**src/rtl/bcd_pkg.sv**
```systemverilog
// Shared BCD constants, digit type and digit-range helper for the BCD adder slice.
package bcd_pkg;

   localparam logic [3:0] BCD_MAX  = 4'd9;
   localparam logic [3:0] BCD_CORR = 4'd6;

   typedef logic [3:0] bcd_digit_t;

   function automatic logic digit_invalid(input bcd_digit_t d);
      return (d > BCD_MAX);
   endfunction

endpackage

```
**src/rtl/bcd_digit_add.sv**
```systemverilog
// Single-digit combinational BCD adder: decimal-corrected sum and carry-out.
module bcd_digit_add
   import bcd_pkg::*;
(
   input  logic [3:0] a,
   input  logic [3:0] b,
   input  logic       ci,
   output logic [3:0] s,
   output logic       co
);

   logic [4:0] sum_s;
   logic [3:0] corr_s;

   // Binary sum, then +6 correction (mod 16) whenever the sum leaves the decimal range.
   always_comb begin
      sum_s  = {1'b0, a} + {1'b0, b} + {4'b0000, ci};
      corr_s = sum_s[3:0] + BCD_CORR;
      if (sum_s > {1'b0, BCD_MAX}) begin
         s  = corr_s;
         co = 1'b1;
      end else begin
         s  = sum_s[3:0];
         co = 1'b0;
      end
   end

endmodule

```
**src/rtl/bcd_adder.sv**
```systemverilog
// Registered NDIG-digit BCD adder built from a rippled chain of bcd_digit_add.
// Optional invalid-digit flag on err is enabled by defining BCD_ADDER_ERR_EN.
module bcd_adder
   import bcd_pkg::*;
#(
   parameter int NDIG = 1
)
(
   input  logic              clk,
   input  logic              rst,
   input  logic              in_valid,
   input  logic [4*NDIG-1:0] in1,
   input  logic [4*NDIG-1:0] in2,
   input  logic              Cin,
   output logic [4*NDIG-1:0] out,
   output logic              Cout,
   output logic              out_valid,
   output logic              err
);

   logic [NDIG:0]     carry_s;
   logic [4*NDIG-1:0] sum_s;

   assign carry_s[0] = Cin;

   for (genvar k = 0; k < NDIG; k++) begin : g_digit
      bcd_digit_add u_digit (
         .a  (in1[4*k +: 4]),
         .b  (in2[4*k +: 4]),
         .ci (carry_s[k]),
         .s  (sum_s[4*k +: 4]),
         .co (carry_s[k+1])
      );
   end

   // Result and valid registers; results hold while no new operands arrive.
   always_ff @(posedge clk or posedge rst) begin
      if (rst) begin
         out       <= '0;
         Cout      <= 1'b0;
         out_valid <= 1'b0;
      end else begin
         out_valid <= in_valid;
         if (in_valid) begin
            out  <= sum_s;
            Cout <= carry_s[NDIG];
         end
      end
   end

`ifdef BCD_ADDER_ERR_EN
   logic err_s;

   // Flag any operand digit outside 0..9.
   always_comb begin
      err_s = 1'b0;
      for (int k = 0; k < NDIG; k++) begin
         err_s = err_s | digit_invalid(in1[4*k +: 4]) | digit_invalid(in2[4*k +: 4]);
      end
   end

   // Error flag register, updated alongside the sum.
   always_ff @(posedge clk or posedge rst) begin
      if (rst) begin
         err <= 1'b0;
      end else if (in_valid) begin
         err <= err_s;
      end
   end
`else
   assign err = 1'b0;
`endif

endmodule

```
**config.mk**
```make
export PLATFORM = ihp-sg13g2
export DESIGN_NAME = bcd_adder
export DESIGN_NICKNAME = d
export VERILOG_FILES = /design/src/rtl/bcd_pkg.sv /design/src/rtl/bcd_digit_add.sv /design/src/rtl/bcd_adder.sv
export SDC_FILE = /design/constraint.sdc
export NUM_CORES = 1
export LEC_CHECK = 0
export BUFFER_PORTS_ARGS = -buffer_cell sg13g2_buf_2
export CAP_MARGIN = 0
export CELL_PAD_IN_SITES_DETAIL_PLACEMENT = 1
export CELL_PAD_IN_SITES_GLOBAL_PLACEMENT = 2
export CORE_AREA = 20 20 89 92
export DETAILED_ROUTE_END_ITERATION = 10
export DIE_AREA = 0 0 109 112
export PLACE_DENSITY = 0.86
export SLEW_MARGIN = 0
export SYNTH_ARGS = -nofsm -noshare
export SYNTH_HDL_FRONTEND = slang
export SYNTH_HIERARCHICAL = 1
export SYNTH_SLANG_ARGS = --single-unit
```
**constraint.sdc**
```tcl
create_clock -name clk -period 1.02 [get_ports clk]
set_input_delay 0.102 -clock clk [delete_from_list [all_inputs] [get_ports clk]]
set_output_delay 0.102 -clock clk [all_outputs]
set_load 0.005 [all_outputs]
```
==> results of run 1 <==
[Yosys cell counts, types with 3 or more instances]
| master | n | share of area |
|---|---|---|
| mux2_1 | 9 | 0.11 |
| a21oi_1 | 13 | 0.083 |
| nand3_1 | 3 | 0.019 |
| o21ai_1 | 9 | 0.057 |
| and2_1 | 3 | 0.019 |
| or2_2 | 3 | 0.023 |
| nor4_1 | 3 | 0.023 |
| buf_8 | 7 | 0.12 |
| nor2_1 | 3 | 0.015 |
| and3_1 | 3 | 0.027 |
| a22oi_1 | 5 | 0.038 |
| inv_1 | 5 | 0.019 |
| nand2_1 | 3 | 0.015 |
| dfrbpq_1 | 6 | 0.21 |
| nand4_1 | 4 | 0.031 |
| nor3_1 | 6 | 0.038 |
[cells by family (layout without fill, tap and decap cells)]
kind of cell | after synthesis | in the layout | synth area share
muxes | 9 | 9 | 0.1147
AOI/OAI and AO/OA | 32 | 32 | 0.2266
DFF | 6 | 6 | 0.2064
buffers and inverters | 16 | 56 | 0.1656
other | 1 | 1 | 0.005096
and+or+nand+nor | 35 | 35 | 0.2408
xor gates and xnor gates | 4 | 4 | 0.04077
[registers in the layout (all words and copies together), names as in the netlist]
register and cells:
out 4, out_valid 1, Cout 1
[critical path, stage by stage]
cell and delay (ns):
buf_16 0.06, a21o_2 0.18, a21oi_2 0.13, buf_1 0.13, a21oi_1 0.08, a22oi_1 0.10, nand4_1 0.10, mux2_1 0.13
[final timing paths]
path | cells after the start | from | end
min in group asynchronous | 2 | rst | Cout$_DFFE_PP0P_
max in group asynchronous | 2 | rst | out[0]$_DFFE_PP0P_
hold reg to reg | 1 | Cout$_DFFE_PP0P_ | Cout$_DFFE_PP0P_
setup reg to reg | 1 | out[3]$_DFFE_PP0P_ | out[3]$_DFFE_PP0P_
setup / recovery | 8 | in2[0] | out[3]$_DFFE_PP0P_
hold / removal | 1 | in_valid | out_valid$_DFF_PP0_
[layout make-up]
| type | count | area share |
|---|---|---|
| Sequential cell | 6 | 0.1709 |
| Inverter | 5 | 0.01582 |
| Timing Repair Buffer | 48 | 0.2732 |
| Clock buffer | 3 | 0.01582 |
| Multi-Input combinational cell | 80 | 0.5200 |
| Tie cell | 1 | 0.004219 |
[per-stage QoR]
| stage | setup TNS, ns | area (sq um) | setup slack [ns] | cells |
|---|---|---|---|---|
| after floorplan | -0.02701 | 1424 | -0.02701 | 103 |
| after global placement | -0.4009 | 1598 | -0.1420 | 137 |
| after detailed placement | -0.5429 | 1598 | -0.1538 | 137 |
| after CTS | 0 | 1628 | 0.05056 | 140 |
| after global routing | -0.08023 | 1720 | -0.04862 | 143 |
| final | 0 | 1720 | 0.03898 | 143 |
[power groups by stage]
| stage | combinational, mW | sequential [mW] | clock (mW) |
|---|---|---|---|
| 6_report | 0.250 | 0.365 | 0.107 |
| 5_1_grt | 0.275 | 0.370 | 0.119 |
| 4_1_cts | 0.235 | 0.367 | 0.111 |
| 3_5_place_dp | 0.234 | 0.370 | 0 |
| 3_3_place_gp | 0.227 | 0.368 | 0 |
| 2_1_floorplan | 0.160 | 0.367 | 0 |
[what timing repair did]
item                                    4_1_cts  5_1_grt
endpoints found under the setup margin        2        2
setup buffers                                 0        3
gates resized for setup                       1        5
hold buffers                                  0        0
pin swaps                                     0        6
[metal layers]
layer / vias up / track usage / wire length, microns
Metal2: 398 / 0.1138 / 1812
Metal5: - / 0 / 0
Metal1: 456 / - / -
Metal3: 24 / 0.05925 / 1495
Metal4: 0 / 0 / 170
==> out/qor.txt, run 1 <==
GR Overflow Total - 0
htree depth - 1
commonest non-fill, non-tap cells in the layout - 25 x buf_1, 22 x buf_2, 12 x a21oi_1
Layout Nets - 157
Ys Warns - 4
max-cap check violation count - 0
status - completed
dominant synthesized flop cell - dfrbpq_1
Register Area - 293.9 sq um
R2R Setup Slk - 0.61 ns
Seq cells post-synth - 6
Comb pwr share - 0.346
clock root buffer - buf_2
CP Capture Type - flip-flop
Syn Nets - 115
Fillers - 368
initial antenna violation count - 0
final HPWL from detailed placement - 2908 microns
Tot Pwr - 0.7227 mW
port buffer count - 17
Max Fclk - 1.019 GHz
core region area - 0.004670 sq mm
Rel. slew slack - 0.9405
area grow syn2layout - 20.76%
average cell area after synthesis - 13.83 sq um
width of the chip - 109 microns
PD cells - 420.2 mW/mm^2
Net Sw Power - 0.1806 mW
full die area - 0.01221 sq mm
CTS tree - built
area of the multi-input gates - 894.5 sq um
clock group share of total power - 0.149
DR vias - 878
Final Cycle Share - 0.9618
Bufs on Longest Clock Path - 2
Startpoint Class - input pin
maximum VDD drop - 0.8837 mV
initial cell density of the core - 0.3050
most common cell after layout, fill and taps aside - buf_1
Synth Cell Area - 0.001424 sq mm
Yosys cell types - 28
Least-Margin Pin Slew - 0.1491 ns
clk_skew - 0 ns
ant diodes - 0
Die Ht - 112 microns
kind of critical path - input pin to flip-flop
TritonCTS Buffers - 3
Sw Ratio - 0.2498
endpoints failing hold - 0
Final Max Tran Viols - 0
Sink Count - 6
sequential area share after synthesis - 0.2064
first-pass GRT wire length - 5702 microns
DRT iter0 DRCs - 61
tap cells - 0
share of power burned in registers - 0.505
fin crit period - 0.9810 ns
Routed wire per std cell - 24.32 microns
via density per instance - 6.140
Boundary Pins - 19
Cells after Synth - 103
gpl congestion - 0.5309
share of layout cells above drive strength 1 - 0.2308
max-fanout violation count - 0
number of global-route vias before repair - 919
CP arrival - 1.01 ns
final setup violation count - 0
pin count of the biggest net entering global routing - 9
Routed Antenna Nets - 0
final hold slack - 0.09754 ns
Hold Crit Class - input pin to flip-flop
P_int - 0.5420 mW
fin util - 0.3683
gr usage total - 0.04124
Lkg Pwr - 177.6 nW
DRC Markers - 0
RSZ-0062 raised after global routing - true
Routed Wire Length - 3478 microns
row cnt - 18
WP data required - 1.05 ns
Pre-antenna DRT Iters - 4
Reg clk slew, reported paths - 0.04 ns
Clock Latency Late Sink - 0.14 ns
critical path peak fanout - 7
Note: power is estimated with default switching activity, not from simulation.
==> run 2: changes to the inputs <==
--- a/config.mk
+++ b/config.mk
@@ -9,10 +9,10 @@
 export CAP_MARGIN = 0
 export CELL_PAD_IN_SITES_DETAIL_PLACEMENT = 1
 export CELL_PAD_IN_SITES_GLOBAL_PLACEMENT = 2
-export CORE_AREA = 20 20 89 92
+export CORE_AREA = 20 20 84 87
 export DETAILED_ROUTE_END_ITERATION = 10
-export DIE_AREA = 0 0 109 112
-export PLACE_DENSITY = 0.86
+export DIE_AREA = 0 0 104 107
+export PLACE_DENSITY = 0.93
 export SLEW_MARGIN = 0
 export SYNTH_ARGS = -nofsm -noshare
 export SYNTH_HDL_FRONTEND = slang
==> constraint.sdc (replaced) <==
create_clock -name clk -period 1.2 [get_ports clk]
set_input_delay 0.12 -clock clk [delete_from_list [all_inputs] [get_ports clk]]
set_output_delay 0.12 -clock clk [all_outputs]
set_load 0.005 [all_outputs]
==> run 2 against run 1 <==
  * Clock skew did not move
  * Setup slack gained 0.078 ns
  * Largest cell class unchanged
  * Via count decreased by 6.4%
  * Sequential share of layout area up 2.0 points
  * Sequential power decreased by 15%
  * Sequential cell count is the same
  * Cell count decreased by 9.8%
  * Global-route usage up 0.098 points
  * First-iteration DRC count rose by 34%
  * Count of clock-buffer cells in the layout stayed put
  * Cell area fell by 11%
==> out/qor.txt, run 2 (same netlist as run 1, synthesis figures left out) <==
Metal4 usage - 0 (unchanged)
area grow syn2layout - 7.898%
Buf+Inv Stages, Crit Path - 2 (unchanged)
maximum VDD drop - 0.9284 mV (+5.1%)
share of layout cells above drive strength 1 - 0.2016 (-0.02922)
WL Metal2 - 1795 microns (-0.94%)
gpl congestion - 0.5028 (-5.3%)
core region area - 0.004102 sq mm (-12%)
gr usage total - 0.04222 (+0.0009783)
Hold Crit Class - input pin to flip-flop
TritonCTS Buffers - 3 (unchanged)
Boundary Pins - 19 (unchanged)
GRT Metal2 Usage - 0.1206 (+0.006805)
port buffer count - 17 (unchanged)
Bufs on Longest Clock Path - 2 (unchanged)
htree depth - 1 (unchanged)
Startpoint Class - input pin
Pre-antenna DRT Iters - 4 (unchanged)
Clock Latency Late Sink - 0.14 ns (about the same)
commonest non-fill, non-tap cells in the layout - 20 x buf_2, 16 x buf_1, 13 x a21oi_1
final HPWL from detailed placement - 2739 microns (-5.8%)
cts repair resizes - 0 (-1)
max reg flops - 4 (unchanged)
routed wl Metal3 - 1369 microns (-8.4%)
row cnt - 17 (-1)
initial antenna violation count - 0 (unchanged)
Rel. slew slack - 0.9245 (-0.01604)
Routed Metal4 length - 44 microns (-74%)
GR Overflow Total - 0 (unchanged)
WP data required - 1.23 ns (+0.18 ns)
Final Cycle Share - 0.9025
critical path peak fanout - 7 (unchanged)
Routed wire per std cell - 24.87 microns (+2.2%)
PD cells - 382.6 mW/mm^2 (-8.9%)
width of the chip - 104 microns (-4.6%)
Post-CTS Setup Bufs - 0 (unchanged)
number of global-route vias before repair - 847 (-7.8%)
endpoints failing hold - 0 (unchanged)
CTS tree - built
Tot Pwr - 0.5880 mW (-19%)
CP arrival - 1.11 ns (+0.10 ns)
CP delay by family, top - compound AO/OA/AOI/OAI gates
Die Ht - 107 microns (-4.5%)
Top Registers - out: 4 flops, Cout: 1 flops, out_valid: 1 flops
status - completed
Max Fclk - 0.9234 GHz
Fillers - 329 (-11%)
fin util - 0.3746 (+0.006315)
Reg clk slew, reported paths - 0.04 ns (about the same)
DR vias - 822 (-6.4%)
kind of critical path - input pin to flip-flop
CP Capture Type - flip-flop
Hold Buf Count CTS - 0 (unchanged)
Routed Antenna Nets - 0 (unchanged)
clock root buffer - buf_2
max-fanout violation count - 0 (unchanged)
Final Cell Area - 0.001537 sq mm (-11%)
CP most frequent cell - mux2_1
tap cells - 0 (unchanged)
ant diodes - 0 (unchanged)
Least-Margin Pin Slew - 0.1893 ns (+0.04023 ns)
crit-path max cell delay - 0.19 ns (about the same)
Metal3 Resource Use GR - 0.05813 (-0.001119)
Layout Nets - 143 (-8.9%)
initial cell density of the core - 0.3472 (+0.04222)
fin crit period - 1.083 ns
final hold slack - 0.1193 ns (+0.02172 ns)
DRC Markers - 0 (unchanged)
first-pass GRT wire length - 5256 microns (-7.8%)
full die area - 0.01113 sq mm (-8.8%)
Lkg Pwr - 152.0 nW (-14%)
Final Max Tran Viols - 0 (unchanged)
Sink Count - 6 (unchanged)
DRT iter0 DRCs - 82 (+34%)
Routed Wire Length - 3208 microns (-7.8%)
clk_skew - 0 ns (unchanged)
most common cell after layout, fill and taps aside - buf_2
busiest grt layer - Metal2
max-cap check violation count - 0 (unchanged)
register name with the most flops - out
final setup violation count - 0 (unchanged)
Area after DPL - 0.001510 sq mm (-5.6%)
via density per instance - 6.372 (+3.8%)
pin count of the biggest net entering global routing - 9 (unchanged)
crit path cell chain - buf_2, a21o_1, buf_1, nand2_1, a21oi_1, mux2_1, nand4_1, mux2_1
CP max-delay cell - a21o_1
RSZ-0062 raised after global routing - false
## run 2: per-layer routing
| metal | part of all wire | vias to the layer above |
|---|---|---|
| Metal1 | - | 429 |
| Metal3 | 0.43 | 10 |
| Metal4 | 0.014 | 0 |
| Metal5 | 0 | - |
| Metal2 | 0.56 | 383 |
## run 2: final timing paths
path                                     from                  end  slack [ns]  depth (start not counted)
max in group asynchronous                 rst  out_valid$_DFF_PP0_        0.89                          2
setup reg to reg             Cout$_DFFE_PP0P_     Cout$_DFFE_PP0P_        0.80                          1
hold reg to reg            out[0]$_DFFE_PP0P_   out[0]$_DFFE_PP0P_        0.32                          1
setup / recovery                          Cin   out[3]$_DFFE_PP0P_        0.12                          8
hold / removal                       in_valid  out_valid$_DFF_PP0_        0.12                          1
min in group asynchronous                 rst   out[2]$_DFFE_PP0P_        0.29                          2
## run 2: area by class of cell
type	count	area (sq um)	share of cell area
inverters	5	27.22	0.01771
repair buffers	34	293.9	0.1913
tie cells	1	7.258	0.004723
multi-input cells	80	887.2	0.5773
clock buffers	3	27.22	0.01771
flip-flops and latches	6	293.9	0.1913
## run 2: through the flow
| stage | setup WS [ns] | instances | TNS (ns) |
|---|---|---|---|
| floorplan | 0.1263 | 103 | 0 |
| global placement | -0.02055 | 126 | -0.02055 |
| detailed placement | -0.04616 | 126 | -0.04616 |
| CTS | 0.1093 | 129 | 0 |
| global route | 0.05254 | 129 | 0 |
| finish | 0.1170 | 129 | 0 |
## run 2: power by group
part	total [mW]	switching (mW)	internal, mW
Combinational	0.188	0.0966	0.0910
Clock	0.0910	0.0419	0.0490
Sequential	0.309	0.00813	0.301
==> run 3: changes to the inputs <==
--- a/config.mk
+++ b/config.mk
@@ -5,14 +5,15 @@
 export SDC_FILE = /design/constraint.sdc
 export NUM_CORES = 1
 export LEC_CHECK = 0
+export ABC_AREA = 1
 export BUFFER_PORTS_ARGS = -buffer_cell sg13g2_buf_2
 export CAP_MARGIN = 0
 export CELL_PAD_IN_SITES_DETAIL_PLACEMENT = 1
 export CELL_PAD_IN_SITES_GLOBAL_PLACEMENT = 2
-export CORE_AREA = 20 20 84 87
+export CORE_AREA = 20 20 83 86
 export DETAILED_ROUTE_END_ITERATION = 10
-export DIE_AREA = 0 0 104 107
-export PLACE_DENSITY = 0.93
+export DIE_AREA = 0 0 103 106
+export PLACE_DENSITY = 0.71
 export SLEW_MARGIN = 0
 export SYNTH_ARGS = -nofsm -noshare
 export SYNTH_HDL_FRONTEND = slang
==> run 3 against run 2 <==
  * Count of clock-buffer cells in the layout unchanged
  * Utilization decreased by 11 points
  * Via count decreased by 54%
  * Synthesized cell count is 40% lower
  * Setup slack better by 0.072 ns
  * Power is 0.44% higher
  * Sequential cell count unchanged
  * Clock skew did not move
  * Wire length fell by 54%
  * Non-clock buffer count fell by 17
  * Highest routed layer is now Metal3
==> out/qor.txt, run 3 <==
Comb pwr share - 0.286 (-0.033)
Layout Nets - 95 (-34%)
Net Sw Power - 0.1416 mW (-3.4%)
WL Metal2 - 699 microns (-61%)
Yosys cell types - 16 (-43%)
CP Capture Type - flip-flop
average cell area after synthesis - 13.37 sq um (-3.3%)
Routed Antenna Nets - 0 (unchanged)
row cnt - 16 (-1)
full die area - 0.01092 sq mm (-1.9%)
status - completed
Pre-antenna DRT Iters - 2 (-2)
ant diodes - 0 (unchanged)
Worst R2R Path Depth - 2 (+1)
Hold Crit Class - input pin to flip-flop
Die Ht - 106 microns (-0.93%)
Routed Metal4 length - 0 microns (-100%)
worst flop-to-flop path startpoint - out[2]$_DFFE_PP0P_
CP max-delay cell - o21ai_1
pin count of the biggest net entering global routing - 8 (-1)
final setup violation count - 0 (unchanged)
crit-path max cell delay - 0.13 ns (-0.06 ns)
Bufs on Longest Clock Path - 2 (unchanged)
CP endpoint - out[2]$_DFFE_PP0P_
Final Cell Area - 0.001003 sq mm (-35%)
commonest non-fill, non-tap cells in the layout - 20 x buf_2, 17 x nand2_2, 16 x nand2_1
clock group share of total power - 0.155 (about the same)
Area after DPL - 976.1 sq um (-35%)
clk_skew - 0 ns (unchanged)
Least-Margin Pin Slew - 0.1533 ns (-0.03609 ns)
dominant synthesized flop cell - dfrbpq_1
Setup TNS - 0 ns (unchanged)
Routed Wire Length - 1468 microns (-54%)
Sink Count - 6 (unchanged)
DRT iter0 DRCs - 16 (-80%)
GR Overflow Total - 0 (unchanged)
Hold Buf Count CTS - 0 (unchanged)
clock root buffer - buf_2
share of power burned in registers - 0.559 (+0.033)
cts repair resizes - 0 (unchanged)
Startpoint Class - input pin
most common cell after layout, fill and taps aside - buf_2
fin crit period - 1.011 ns (-0.07219 ns)
Clock Latency Late Sink - 0.14 ns (about the same)
Reg clk slew, reported paths - 0.04 ns (about the same)
htree depth - 1 (unchanged)
RSZ-0062 raised after global routing - false
max-cap check violation count - 0 (unchanged)
final hold slack - 0.1207 ns (+0.001433 ns)
DRC Markers - 0 (unchanged)
Buf+Inv Stages, Crit Path - 1 (-1)
Yosys top cell by area - dfrbpq_1
Ys Warns - 4 (unchanged)
CP arrival - 1.04 ns (-0.07 ns)
Routed wire per std cell - 18.12 microns (-27%)
number of global-route vias before repair - 444 (-48%)
CP delay by family, top - simple AND/OR/NAND/NOR gates
area grow syn2layout - 21.01%
first-pass GRT wire length - 2505 microns (-52%)
Synth top area share - 0.3545 (+0.1481)
gr usage total - 0.02177 (-0.02045)
Syn Nets - 74 (-36%)
endpoints failing hold - 0 (unchanged)
PD cells - 588.6 mW/mm^2 (+54%)
max reg flops - 4 (unchanged)
TritonCTS Buffers - 3 (unchanged)
port buffer count - 17 (unchanged)
register name with the most flops - out
most common cell in the netlist - nand2_2
Post-CTS Setup Bufs - 0 (unchanged)
DR vias - 380 (-54%)
Final Cycle Share - 0.8423 (-0.06016)
Post-synth top cells - 17 x nand2_2, 16 x nand2_1, 6 x dfrbpq_1
fin util - 0.2659 (-0.1087)
Synth Cell Area - 829.2 sq um (-42%)
width of the chip - 103 microns (-0.96%)
Final Max Tran Viols - 0 (unchanged)
Tot Pwr - 0.5906 mW (+0.44%)
Rel. slew slack - 0.9389 (+0.01439)
initial cell density of the core - 0.2197 (-0.1275)
Top Registers - out: 4 flops, Cout: 1 flops, out_valid: 1 flops
share of layout cells above drive strength 1 - 0.5185 (+0.3170)
via density per instance - 4.691 (-26%)
Sw Ratio - 0.2398 (-0.009495)
WP data required - 1.23 ns (about the same)
Synth area leaders - dfrbpq_1 35%, nand2_2 22%, nand2_1 14%
Crit Reg-Reg Endpoint - out[2]$_DFFE_PP0P_
crit path cell chain - buf_2, nor2_2, o21ai_1, nand2_1, nand2_2, xnor2_1, nand2_2, nand2_2, nand2_2, nand2_1, nand2_1, nand2_1, nand2_1, nand2_2
routed wl Metal3 - 769 microns (-44%)
Seq cells post-synth - 6 (unchanged)
R2R Setup Slk - 0.80 ns (about the same)
CTS tree - built
Max Fclk - 0.9893 GHz (+7.1%)
P_int - 0.4488 mW (+1.7%)
core region area - 0.003774 sq mm (-8.0%)
Critical Path Start - in1[0]
final HPWL from detailed placement - 1306 microns (-52%)
initial antenna violation count - 0 (unchanged)
Cells after Synth - 62 (-40%)
kind of critical path - input pin to flip-flop
max-fanout violation count - 0 (unchanged)
Lkg Pwr - 169.7 nW (+12%)
gpl congestion - 0.5078 (+0.99%)
Boundary Pins - 19 (unchanged)
sequential area share after synthesis - 0.3545 (+0.1481)
WP depth - 14 (+6)
critical path peak fanout - 3 (-4)
tap cells - 0 (unchanged)
maximum VDD drop - 1.321 mV (+42%)
-- run 3: cell types whose count changed after synthesis, sizes merged, moves of 6 or more --
| cell | change |
|---|---|
| buf | -10 |
| o21ai | -8 |
| mux2 | -9 |
| a21oi | -13 |
| nand2 | +30 |
| nor3 | -6 |
-- run 3: worst min-delay path by stage --
stage	startpoint	endpoint	slack (ns)	cells after the start
2_1_floorplan	in_valid	out_valid$_DFF_PP0_	0.15	0
3_3_place_gp	Cout$_DFFE_PP0P_	Cout$_DFFE_PP0P_	0.28	2
3_5_place_dp	out[3]$_DFFE_PP0P_	out[3]$_DFFE_PP0P_	0.28	2
4_1_cts	in_valid	out_valid$_DFF_PP0_	0.13	1
5_1_grt	in_valid	out_valid$_DFF_PP0_	0.12	1
6_report	in_valid	out_valid$_DFF_PP0_	0.12	1
-- run 3: metal layers --
metal / share of wire / vias up / GRT usage
Metal2: 0.48 / 156 / 0.05241
Metal5: 0 / - / 0
Metal3: 0.52 / 0 / 0.03687
Metal4: 0 / 0 / 0
Metal1: - / 224 / -
-- run 3: kinds of logic after synthesis --
family | count (synthesis) | synth area share
DFF | 6 | 0.3545
AOI/OAI and AO/OA | 2 | 0.02188
buffers and inverters | 8 | 0.07221
other | 1 | 0.008753
and+or+nand+nor | 38 | 0.4201
xor gates and xnor gates | 7 | 0.1225
-- run 3: cell type report --
class	count	area [sq um]
clock buffers	3	27.22
fillers	298	2771
inverters	7	52.62
multi-input cells	47	468.1
flip-flops and latches	6	293.9
tie cells	1	7.258
repair buffers	17	154.2
-- run 3: power by group through the flow --
stage	clock network (mW)	registers (mW)	logic (mW)
2_1_floorplan	0	0.334	0.110
5_1_grt	0.100	0.332	0.195
6_report	0.0914	0.330	0.169
4_1_cts	0.0934	0.331	0.174
3_3_place_gp	0	0.332	0.170
3_5_place_dp	0	0.333	0.173
-- run 3: per-stage QoR --
step / setup WS, ns / instances
2_1_floorplan: 0.2241 / 62
3_3_place_gp: 0.06162 / 78
3_5_place_dp: 0.03079 / 78
4_1_cts: 0.1788 / 81
5_1_grt: 0.04543 / 81
6_report: 0.1892 / 81
